**src/rtl/register_file_pkg.sv**
```systemverilog
// Shared constants and types for the register file, writeback mux and controller.
package register_file_pkg;

    localparam int unsigned WIDTH = 16;
    localparam int unsigned NREGS = 8;
    localparam int unsigned AW    = $clog2(NREGS);

    typedef logic [AW-1:0]    reg_idx_t;
    typedef logic [WIDTH-1:0] word_t;
    typedef logic [NREGS-1:0] reg_mask_t;

    // One-hot select of a register index.
    function automatic reg_mask_t idx_onehot(input reg_idx_t idx);
        idx_onehot = reg_mask_t'(1) << idx;
    endfunction

endpackage

```
**src/rtl/register_file_if.sv**
```systemverilog
// Write/reserve/read bus between the datapath controller (master) and the register file (slave).
interface register_file_if;
    import register_file_pkg::*;

    word_t     data_in;
    reg_idx_t  writenum;
    logic      write;
    logic      reserve;
    reg_idx_t  reservenum;
    reg_idx_t  readnum_a;
    reg_idx_t  readnum_b;
    word_t     data_out_a;
    word_t     data_out_b;
    logic      pending_a;
    logic      pending_b;
    reg_mask_t pending_vec;
    logic [7:0] wr_count;

    modport master (
        output data_in, writenum, write, reserve, reservenum, readnum_a, readnum_b,
        input  data_out_a, data_out_b, pending_a, pending_b, pending_vec, wr_count
    );

    modport slave (
        input  data_in, writenum, write, reserve, reservenum, readnum_a, readnum_b,
        output data_out_a, data_out_b, pending_a, pending_b, pending_vec, wr_count
    );

endinterface

```
**src/rtl/regfile_reg.sv**
```systemverilog
// Load-enabled W-bit register with asynchronous active-high reset.
module regfile_reg #(
    parameter int unsigned W = 16
) (
    input  logic         clk,
    input  logic         reset,
    input  logic         load,
    input  logic [W-1:0] d,
    output logic [W-1:0] q
);

    always_ff @(posedge clk or posedge reset) begin
        if (reset)     q <= '0;
        else if (load) q <= d;
    end

endmodule

```
**src/rtl/register_file.sv**
```systemverilog
// 8x16 register file with two combinational read ports and a pending-write scoreboard.
// Optional same-cycle write-through forwarding when REGFILE_BYPASS_EN is defined.
module register_file
    import register_file_pkg::*;
(
    input  logic           clk,
    input  logic           reset,
    register_file_if.slave bus
);

    word_t      regs [NREGS];
    reg_mask_t  load_c;
    reg_mask_t  pending;
    reg_mask_t  pending_nxt_c;
    logic [7:0] wr_count;

    assign load_c = bus.write ? idx_onehot(bus.writenum) : '0;

    for (genvar i = 0; i < int'(NREGS); i++) begin : g_reg
        regfile_reg #(.W(WIDTH)) u_reg (
            .clk   (clk),
            .reset (reset),
            .load  (load_c[i]),
            .d     (bus.data_in),
            .q     (regs[i])
        );
    end

    // Retiring write clears the bit; a same-index reserve re-sets it afterwards.
    always_comb begin
        pending_nxt_c = pending;
        if (bus.write)   pending_nxt_c = pending_nxt_c & ~idx_onehot(bus.writenum);
        if (bus.reserve) pending_nxt_c = pending_nxt_c |  idx_onehot(bus.reservenum);
    end

    always_ff @(posedge clk or posedge reset) begin
        if (reset) begin
            pending  <= '0;
            wr_count <= '0;
        end else begin
            pending <= pending_nxt_c;
            if (bus.write) wr_count <= wr_count + 8'd1;
        end
    end

`ifdef REGFILE_BYPASS_EN
    logic fwd_a_c;
    logic fwd_b_c;
    logic rsv_a_c;
    logic rsv_b_c;

    // Forwarding is suppressed during reset so reads stay at zero.
    assign fwd_a_c = bus.write && !reset && (bus.writenum == bus.readnum_a);
    assign fwd_b_c = bus.write && !reset && (bus.writenum == bus.readnum_b);
    assign rsv_a_c = bus.reserve && (bus.reservenum == bus.readnum_a);
    assign rsv_b_c = bus.reserve && (bus.reservenum == bus.readnum_b);

    assign bus.data_out_a = fwd_a_c ? bus.data_in : regs[bus.readnum_a];
    assign bus.data_out_b = fwd_b_c ? bus.data_in : regs[bus.readnum_b];
    assign bus.pending_a  = fwd_a_c ? rsv_a_c     : pending[bus.readnum_a];
    assign bus.pending_b  = fwd_b_c ? rsv_b_c     : pending[bus.readnum_b];
`else
    assign bus.data_out_a = regs[bus.readnum_a];
    assign bus.data_out_b = regs[bus.readnum_b];
    assign bus.pending_a  = pending[bus.readnum_a];
    assign bus.pending_b  = pending[bus.readnum_b];
`endif

    assign bus.pending_vec = pending;
    assign bus.wr_count    = wr_count;

endmodule

```
**src/flat_wrapper.sv**
```systemverilog
// flat-port wrapper written by rule: the top's interface ports become plain ports
module register_file_flat import register_file_pkg::*;
  (clk, reset, bus_data_in, bus_writenum, bus_write, bus_reserve, bus_reservenum, bus_readnum_a, bus_readnum_b, bus_data_out_a, bus_data_out_b, bus_pending_a, bus_pending_b, bus_pending_vec, bus_wr_count);
  register_file_if bus_i ();
  input  logic clk;
  input  logic reset;
  input wire logic [$bits(bus_i.data_in)-1:0] bus_data_in;
  input wire logic [$bits(bus_i.writenum)-1:0] bus_writenum;
  input wire logic [$bits(bus_i.write)-1:0] bus_write;
  input wire logic [$bits(bus_i.reserve)-1:0] bus_reserve;
  input wire logic [$bits(bus_i.reservenum)-1:0] bus_reservenum;
  input wire logic [$bits(bus_i.readnum_a)-1:0] bus_readnum_a;
  input wire logic [$bits(bus_i.readnum_b)-1:0] bus_readnum_b;
  output wire logic [$bits(bus_i.data_out_a)-1:0] bus_data_out_a;
  output wire logic [$bits(bus_i.data_out_b)-1:0] bus_data_out_b;
  output wire logic [$bits(bus_i.pending_a)-1:0] bus_pending_a;
  output wire logic [$bits(bus_i.pending_b)-1:0] bus_pending_b;
  output wire logic [$bits(bus_i.pending_vec)-1:0] bus_pending_vec;
  output wire logic [$bits(bus_i.wr_count)-1:0] bus_wr_count;
  assign bus_i.data_in = bus_data_in;
  assign bus_i.writenum = bus_writenum;
  assign bus_i.write = bus_write;
  assign bus_i.reserve = bus_reserve;
  assign bus_i.reservenum = bus_reservenum;
  assign bus_i.readnum_a = bus_readnum_a;
  assign bus_i.readnum_b = bus_readnum_b;
  assign bus_data_out_a = bus_i.data_out_a;
  assign bus_data_out_b = bus_i.data_out_b;
  assign bus_pending_a = bus_i.pending_a;
  assign bus_pending_b = bus_i.pending_b;
  assign bus_pending_vec = bus_i.pending_vec;
  assign bus_wr_count = bus_i.wr_count;
  register_file u_core (.clk(clk), .reset(reset), .bus(bus_i));
endmodule
```
**config.mk**
```make
export PLATFORM = asap7
export DESIGN_NAME = register_file_flat
export DESIGN_NICKNAME = d
export VERILOG_FILES = /design/src/rtl/register_file_pkg.sv /design/src/rtl/register_file_if.sv /design/src/rtl/regfile_reg.sv /design/src/rtl/register_file.sv /design/src/flat_wrapper.sv
export SDC_FILE = /design/constraint.sdc
export NUM_CORES = 1
export LEC_CHECK = 0
export ABC_CLOCK_PERIOD_IN_PS = 800
export BUFFER_PORTS_ARGS = -buffer_cell BUFx2_ASAP7_75t_R
export CORE_UTILIZATION = 40
export CORNER = WC
export DETAILED_ROUTE_END_ITERATION = 10
export GPL_ROUTABILITY_DRIVEN = 0
export GPL_TIMING_DRIVEN = 0
export PLACE_DENSITY_LB_ADDON = 0.12
export SYNTH_ARGS = -nofsm -noshare
export SYNTH_HDL_FRONTEND = slang
export SYNTH_SLANG_ARGS = --single-unit
```
**constraint.sdc**
```tcl
# times in ps, capacitances in fF
create_clock -name clk -period 800 [get_ports clk]
set_input_delay 80 -clock clk [delete_from_list [all_inputs] [get_ports clk]]
set_output_delay 80 -clock clk [all_outputs]
set_load 0.5 [all_outputs]
```
* After elaboration in Yosys (flattened, before gate mapping)
Cells that the tools add are included.
Word-level totals: bits in registers 144, input port bits 32, output and inout port bits 50, word-level logic and storage cells 35
Cells by class: $add $sub $neg 1, magnitude comparators 4, shift-type cells 2, mux-type cells 13, bitwise gates (word level) 5
Operators with widths (count):
- 16-bit binary-select mux with 3-bit select | 2
- 16-bit 2-to-1 mux | 4
- 8-bit 2-to-1 mux | 3
- 1-bit by 3-bit << shifter with 8-bit output, first input constant | 2
- 8-bit by 1-bit adder with 8-bit output, second input constant | 1
- 8-bit bitwise AND | 1
- 4-bit >= comparator, second input constant | 2
- 3-bit by 4-bit less-than comparator with 1-bit output, second input constant | 2
- 3-bit inverter with 4-bit output | 2
- 8-bit inverter | 1
- 8-bit bitwise OR | 1
- 1-bit binary-select mux with 3-bit select | 2
- 1-bit 2-to-1 mux | 2

* Depth between registers and ports, before layout
Gate-level depths: netlist (run 1).
word-level depth 6, gate-level depth with buffers 6, mapped depth without buffers 4

* Cells and area by module
From an unflattened synthesis (run 1), not the netlist that was laid out.
Second synthesis, totals: cell total of the unflattened synthesis 1258, area, all modules 143.773 um^2
By module, submodules not included:
- regfile_reg | instances 8, cells each 85, area an instance 10.964 um^2, sequential area each 6.065 um^2
- register_file | instances 1, cells each 578, area an instance 56.060 um^2, sequential area each 6.065 um^2

* Worst setup path after synthesis (run 1)
OpenSTA, ideal clock, no wires.
kind input port to output port, from input bus_readnum_a[0], to output bus_data_out_a[10], arrival 284.1 ps, data required time 720.0 ps, setup slack 435.9 ps, cell stages on the path 5, buffers on the path 3, path through BUFx6f > BUFx6f > BUFx2 > OA211x2 > OR4x1
Between the ends: longest elaborated chain between the ends 4
Ends and longest elaborated chain:
- from (decl) | RTL line flat_wrapper.sv:12 | input wire logic [$bits(bus_i.readnum_a)-1:0] bus_readnum_a;
- 3-bit inverter with 4-bit output (implied by the code) | RTL line register_file.sv:63 | assign bus.data_out_a = regs[bus.readnum_a];
- 16-bit binary-select mux with 3-bit select | RTL line register_file.sv:63
- 16-bit 2-to-1 mux (implied by the code) (2 in a row) | RTL line register_file.sv:63
- to (decl) | RTL line flat_wrapper.sv:14 | output wire logic [$bits(bus_i.data_out_a)-1:0] bus_data_out_a;
Every way passes these cells. The select of a mux whose other input is x is not followed.

* Worst setup path in the final report (run 1)
from input bus_readnum_a[1], to output bus_data_out_a[13]
Same word-level chain as after synthesis.

==> results of run 1 <==
flip-flops by register name, summed over array words and instances, names as in the netlist:
signal	count
u_core.g.u_reg.q	128
u_core.bus.pending_vec	8
u_core.bus.wr_count	8
placed cells by master, fill, tap and decap left out, types with 2 or more instances in the layout:
cell,synthesis,routed
NOR2x1,5,5
OR3x1,5,5
AND2x2,7,7
BUFx16f,0,4
XNOR2x2,4,4
OA21x2,129,129
BUFx10,0,18
DFFASRHQNx1,144,144
INVx1,120,119
NAND2x1,266,266
BUFx2,38,133
OA211x2,136,136
XNOR2x1,2,2
OR4x1,39,39
BUFx6f,4,4
INVx4,0,2
BUFx8,0,7
AO32x1,8,8
BUFx3,35,35
TIEHIx1,1,144
path summary, 6_finish.rpt:
path	startpoint	end	cells past startpoint
max	bus_readnum_a[1]	bus_data_out_a[13]	7
min in group asynchronous	reset	u_core.g_reg[2].u_reg.q[1]	4
min	bus_data_in[1]	u_core.g_reg[1].u_reg.q[1]	2
min reg2reg	u_core.bus.wr_count[7]	u_core.bus.wr_count[7]	2
max in group asynchronous	reset	u_core.g_reg[2].u_reg.q[9]	7
max reg2reg	u_core.bus.wr_count[0]	u_core.bus.wr_count[7]	3
cell families after synthesis:
logic type / share of synthesized area, %
AOI/OAI and AO/OA: 23.8
xor gates and xnor gates: 0.783
DFF: 43.1
other: 0.0346
and+or+nand+nor: 22.9
buffers and inverters: 9.35
routing by layer:
layer,up-vias,global-route usage [%]
M5,0,1.93
M2,5903,28.9
M4,77,3.62
M6,0,0
M7,-,0
M3,692,23.3
M1,3539,-
area by class of cell:
type                            count  area share [%]
Timing Repair Buffer               96            5.33
Clock inverter                      2           0.107
Buffer                             78            4.35
Tie cell                          144            4.20
Multi-Input combinational cell    605            40.1
Clock buffer                       29            3.48
Sequential cell                   144            36.4
Inverter                          121            3.57
Tap cell                          130            2.53
what timing repair did:
| item | in CTS | in global routing |
|---|---|---|
| hold endpoints to repair | 17 | 47 |
| resized for setup | 0 | 0 |
| hold buffers | 3 | 10 |
power breakdown:
group	total (W)	leakage (nW)	switching (W)	internal, W
combinational	0.000167	904	0.0000706	0.0000953
clock	0.000167	106	0.0000635	0.000104
sequential	0.000241	390	0.0000370	0.000203
total	0.000575	1400	0.000171	0.000402
stage by stage:
| stage | util (%) | area [µm²] | power (W) |
|---|---|---|---|
| floorplan | - | 133 | 0.000369 |
| global placement | 45.8 | 142 | 0.000409 |
| detailed placement | 46.2 | 144 | 0.000408 |
| CTS | 48.0 | 149 | 0.000575 |
| global route | 48.3 | 150 | 0.000594 |
| finish | 48.3 | 150 | 0.000575 |
worst register-to-register path: stages, from the launching register on:
cell and delay, ps:
DFFASRHQNx1 110, OR4x1 87, OR5x1 88, XNOR2x1 21
==> reports/summary.txt, run 1 <==
Worst-path clk slew = 23 ps
Multi-input gate area in the final layout = 60.1 µm²
FMAX = 1.99 GHz
Area leader, netlist = DFFASRHQNx1
Hold slack = 6.75 ps
Area occupied by registers = 54.6 µm²
Max-cap violations = 0
WS Path Type = input pin to output pin
Final setup viols = 0
Setup TNS = 0 ps
Top Metal Used = M5
Top_reg_cell synth = DFFASRHQNx1
Startpoint type of the worst setup path = input pin
Total grt overflow = 0
Final WL = 3770 µm
Overall die area = 392 µm²
CTS tree = done
Antenna-violating nets left = 0
Yosys top cell area share = 43.1%
Syn Inst Count = 949
Gr usage total = 11.8%
PortBufs = 79
Inserted Diodes = 0
WL M2 = 1500 µm
Layout Skew = 0.533 ps
Root buf cell = BUFx4
Min Tclk post-route = 501 ps
Critical path's slowest cell = BUFx2
Die X = 19.8 µm
Max-slew violations = 0
Final hold violation count = 0
Yosys cell types = 22
Drt wl/cell = 2.79 µm
Crit path required time = 720 ps
Final nets = 1239
DRC Markers = 0
Clock Path Buffers = 2
First-pass GRT wire length = 5440 µm
Static Leak = 1400 nW
Initial Util = 40.7%
Number of H-tree levels = 4
Yosys warnings = 1
Slew HR = 63.4%
Mapped Area = 127 µm²
Worst slew pin tran = 117 ps
Area delta synth->final = 18.5%
Fraction of layout cells with a size suffix above 1 = 39.7%
Setup WS pre-CTS = 308 ps
Final worst-path cycle share = 62.7%
Synthesized area per cell = 0.133 µm²
Top cells by count, synth = NAND2x1, DFFASRHQNx1, OA211x2, OA21x2, INVx1
CP Data Arrival Time = 421 ps
Final WS setup = 299 ps
Placed cells = 1305
Clock Sinks = 144
Finished Layout Cells = 1349
IO Count = 82
Postcts setup bufs = 0
Slowest stage delay, CP = 72 ps
Reg2Reg Setup Slack = 467 ps
HP Class = input pin to register
Crit-path cells = BUFx2 -> INVx1 -> NOR2x1 -> BUFx2 -> OA211x2 -> OR4x1 -> BUFx2
VDD IR max = 1.54 mV
Vias in the first global route = 8932
Outcome = finished clean
Async S/R FF share, synth = 100%
Crit end category = output pin
Die height = 19.8 µm
Skew-Pair Late Insertion Delay = 127 ps
M4 Wirelength = 389 µm
Cell Rows = 65
CTS Buf Count = 17
Critical path's top delay family = buffers and inverters
Vias = 10200
Worst path bufs/invs = 4
Leading post-synthesis cells by cell area = DFFASRHQNx1, NAND2x1, OA211x2
Sequential area share after synthesis = 43.1%
Detailed Place HPWL = 2580 µm
Crit Path Max Fanout = 10
First-pass DRT Iterations = 4
DR iter-0 viols = 276
WL M3 = 1810 µm
Cell with the most instances after synthesis = NAND2x1
Seq cells post-synth = 144
Post-DR vias/cell = 7.57
RSZ-0062 raised after global routing = false
Largest net degree at the start of global routing = 39
Area of the core = 311 µm²
PwrDens = 3830 nW/µm²
Fill cells = 1779
Cell mode on critical path = BUFx2
No activity file was read; power rests on OpenSTA's default activity.
==> run 2: changes to the inputs <==
--- a/config.mk
+++ b/config.mk
@@ -5,7 +5,8 @@
 export SDC_FILE = /design/constraint.sdc
 export NUM_CORES = 1
 export LEC_CHECK = 0
-export ABC_CLOCK_PERIOD_IN_PS = 800
+export ABC_AREA = 1
+export ABC_CLOCK_PERIOD_IN_PS = 405
 export BUFFER_PORTS_ARGS = -buffer_cell BUFx2_ASAP7_75t_R
 export CORE_UTILIZATION = 40
 export CORNER = WC
==> constraint.sdc (replaced) <==
# times in ps, capacitances in fF
create_clock -name clk -period 405 [get_ports clk]
set_input_delay 40.5 -clock clk [delete_from_list [all_inputs] [get_ports clk]]
set_output_delay 40.5 -clock clk [all_outputs]
set_load 0.5 [all_outputs]
==> reports/summary.txt, run 2 <==
Outcome = finished with violations
Failing checks = negative setup slack
VDD IR max = 2.21 mV (+43%)
Slew HR = 23.6% (-40 points)
Min-Delay Startpoint = bus_data_in[15]
Final WS setup = -10.9 ps (-310 ps)
Clock Path Buffers = 2 (unchanged)
Most common cell after layout, fill and taps aside = AOI21x1
RSZ-0062 raised after global routing = true
CTS tree = done
Die X = 21.0 µm (+6.0%)
FMAX = 2.40 GHz
Drt wl/cell = 2.72 µm (-2.4%)
Crit Path Max Fanout = 3 (-7)
Crit end category = output pin
Inserted Diodes = 0 (unchanged)
Final hold violation count = 0 (unchanged)
Reg power frac = 40.6% (-1.3 points)
Area of the core = 352 µm² (+13%)
First-pass GRT wire length = 6030 µm (+11%)
Number of H-tree levels = 4 (unchanged)
Synthesized area per cell = 0.147 µm² (+10%)
Sw Share = 36.0% (+6.3 points)
Sw power = 0.000426 W (+150%)
Top cells by count, synth = AOI21x1, NAND2x1, OAI21x1, DFFASRHQNx1, INVx1
Most frequent cells in the layout = AOI21x1, BUFx2, OAI21x1, NAND2x1
Register with the highest flop count = u_core.g.u_reg.q
Cell Rows = 69 (+6.2%)
Detailed Place HPWL = 3110 µm (+21%)
Worst-path clk slew = 24 ps (about the same)
Worst r2r dst = u_core.bus.wr_count[7]
Async S/R FF share, synth = 100% (unchanged)
Clock Sinks = 144 (unchanged)
Sequential area share after synthesis = 37.9% (-5.2 points)
Placed cells = 1324 (+1.5%)
Top_reg_cell synth = DFFASRHQNx1
Slowest stage delay, CP = 112 ps (+40 ps)
PwrDens = 6690 nW/µm² (+75%)
Cell with the most instances after synthesis = AOI21x1
Static Leak = 1750 nW (+25%)
Fill cells = 1922 (+8.0%)
Setup TNS = -23.0 ps (-23.0 ps)
Worst setup endpoint = bus_pending_a
Final worst-path cycle share = 103%
DR iter-0 viols = 172 (-38%)
Layout Skew = 6.78 ps (+6.24 ps)
Syn Inst Count = 979 (+3.2%)
Worst r2r path cells = 3 (unchanged)
Seq cells post-synth = 144 (unchanged)
Total grt overflow = 0 (unchanged)
Antenna-violating nets left = 0 (unchanged)
Gr usage total = 11.6% (-0.21 points)
HP Class = input pin to register
Post-DR vias/cell = 7.32 (-3.2%)
Total power = 0.00118 W (+110%)
Crit-path cells = INVx1 -> NAND2x1 -> AO21x1 -> AOI22x1 -> BUFx3
Worst Setup SP = u_core.bus.pending_vec[1]
Worst slew pin tran = 245 ps (+127 ps)
Finished Layout Cells = 1507 (+12%)
First-pass DRT Iterations = 3 (-1)
Max reg flops = 128 (unchanged)
Critical path's slowest cell = DFFASRHQNx1
Final nets = 1388 (+12%)
Vias = 11000 (+8.1%)
PortBufs = 61 (-23%)
DRC Markers = 0 (unchanged)
R2r startpoint = u_core.bus.wr_count[0]
Overall die area = 440 µm² (+12%)
Startpoint type of the worst setup path = register
Internal power = 0.000754 W (+87%)
Hold slack = 5.86 ps (-0.896 ps)
Area leader, netlist = DFFASRHQNx1
WS Path Type = register to output pin
Comb pwr share = 32.6% (+3.6 points)
Largest net degree at the start of global routing = 48 (+23%)
Leading post-synthesis cells by cell area = DFFASRHQNx1, AOI21x1, OAI21x1
Final setup viols = 5 (+5)
Final WL = 4110 µm (+9.0%)
Die height = 21.0 µm (+6.0%)
Initial Util = 40.9% (+0.16 points)
IO Count = 82 (unchanged)
Skew-Pair Late Insertion Delay = 127 ps (about the same)
Mapped Area = 144 µm² (+14%)
CP Data Arrival Time = 375 ps (-46 ps)
Yosys top cell area share = 37.9% (-5.2 points)
Max-cap violations = 0 (unchanged)
Reg2Reg Setup Slack = 91 ps (-376 ps)
Max-slew violations = 0 (unchanged)
Vias in the first global route = 9712 (+8.7%)
CTS Buf Count = 17 (unchanged)
Fraction of layout cells with a size suffix above 1 = 27.6% (-12 points)
Root buf cell = BUFx4
Yosys warnings = 1 (unchanged)
Yosys cell types = 29 (+32%)
Clock power share = 26.8% (-2.3 points)
Area delta synth->final = 22.7%
Min Tclk post-route = 416 ps
Crit path required time = 365 ps (-355 ps)
==> run 2: cell types whose count changed after synthesis, sizes merged, moves of 34 or more <==
cell	previous run	this run
AOI21	0	218
AOI22	0	34
INV	121	64
NAND2	266	190
OA21	129	0
OA211	136	0
OAI21	1	177
OR4	39	0
==> run 2: worst min path at each step <==
stage | endpoint | cells after the start
6_report | u_core.g_reg[4].u_reg.q[15] | 4
5_1_grt | u_core.g_reg[6].u_reg.q[0] | 4
4_1_cts | u_core.g_reg[5].u_reg.q[0] | 4
3_5_place_dp | u_core.bus.wr_count[7] | 2
3_3_place_gp | u_core.bus.pending_vec[1] | 2
2_1_floorplan | u_core.bus.pending_vec[0] | 1
==> run 2: cell families (layout without fill, tap and decap cells) <==
kind of cell	Yosys count	after routing	share of synthesized area (%)
xor+xnor	5	5	0.557
simple gates	229	229	14.9
buf+inv	159	406	10.1
other cells	1	144	0.0304
compound gates	441	441	36.5
flops	144	144	37.9
==> run 2: repair_timing <==
action / in CTS / in global routing
hold buffers: 64 / 0
resized for setup: 24 / 16
endpoints found under the hold margin: 203 / 0
setup endpoints to repair: 34 / 34
setup buffers: 56 / 31
pin swaps: 83 / 64
==> run 2: routing by layer <==
metal	GRT usage (%)	part of all wire, %	wire [µm]	vias to the layer above
M7	0	0	0	-
M6	0	0	0	0
M5	2.26	2.1	88	0
M4	2.69	8.6	353	96
M3	23.1	49	2000	640
M2	28.6	40	1660	6405
M1	-	-	-	3896
==> run 2: cell type report <==
| class | count | area, µm² | area share (%) |
|---|---|---|---|
| Clock buffer | 24 | 4.52 | 2.56 |
| Tap cell | 138 | 4.02 | 2.28 |
| Clock inverter | 8 | 0.612 | 0.347 |
| Timing Repair Buffer | 215 | 17.1 | 9.66 |
| Inverter | 64 | 3.12 | 1.77 |
| Sequential cell | 144 | 54.6 | 30.9 |
| Multi-Input combinational cell | 675 | 74.8 | 42.3 |
| Buffer | 95 | 11.6 | 6.56 |
| Tie cell | 144 | 6.30 | 3.57 |
==> run 2: critical path, delay by kind of cell (launching register included) <==
family	cells	cell delay, ps
DFF	1	112
AOI/OAI and AO/OA	2	57
buffers and inverters	2	61
and+or+nand+nor	1	16
==> run 2: through the flow <==
| step | instance area (µm²) | setup slack, ps | util (%) |
|---|---|---|---|
| after floorplan | 150 | 35.1 | - |
| after global placement | 159 | -130 | 45.1 |
| after detailed placement | 160 | 50.7 | 45.4 |
| after CTS | 174 | -21.3 | 49.4 |
| after global routing | 177 | -31.7 | 50.1 |
| final | 177 | -10.9 | 50.1 |
==> run 2: power by group through the flow <==
stage          clock (W)  combinational (W)  sequential [W]
2_1_floorplan          0           0.000247        0.000478
3_3_place_gp           0           0.000312        0.000494
3_5_place_dp           0           0.000319        0.000492
4_1_cts         0.000321           0.000365        0.000481
5_1_grt         0.000331           0.000405        0.000485
6_report        0.000317           0.000385        0.000480
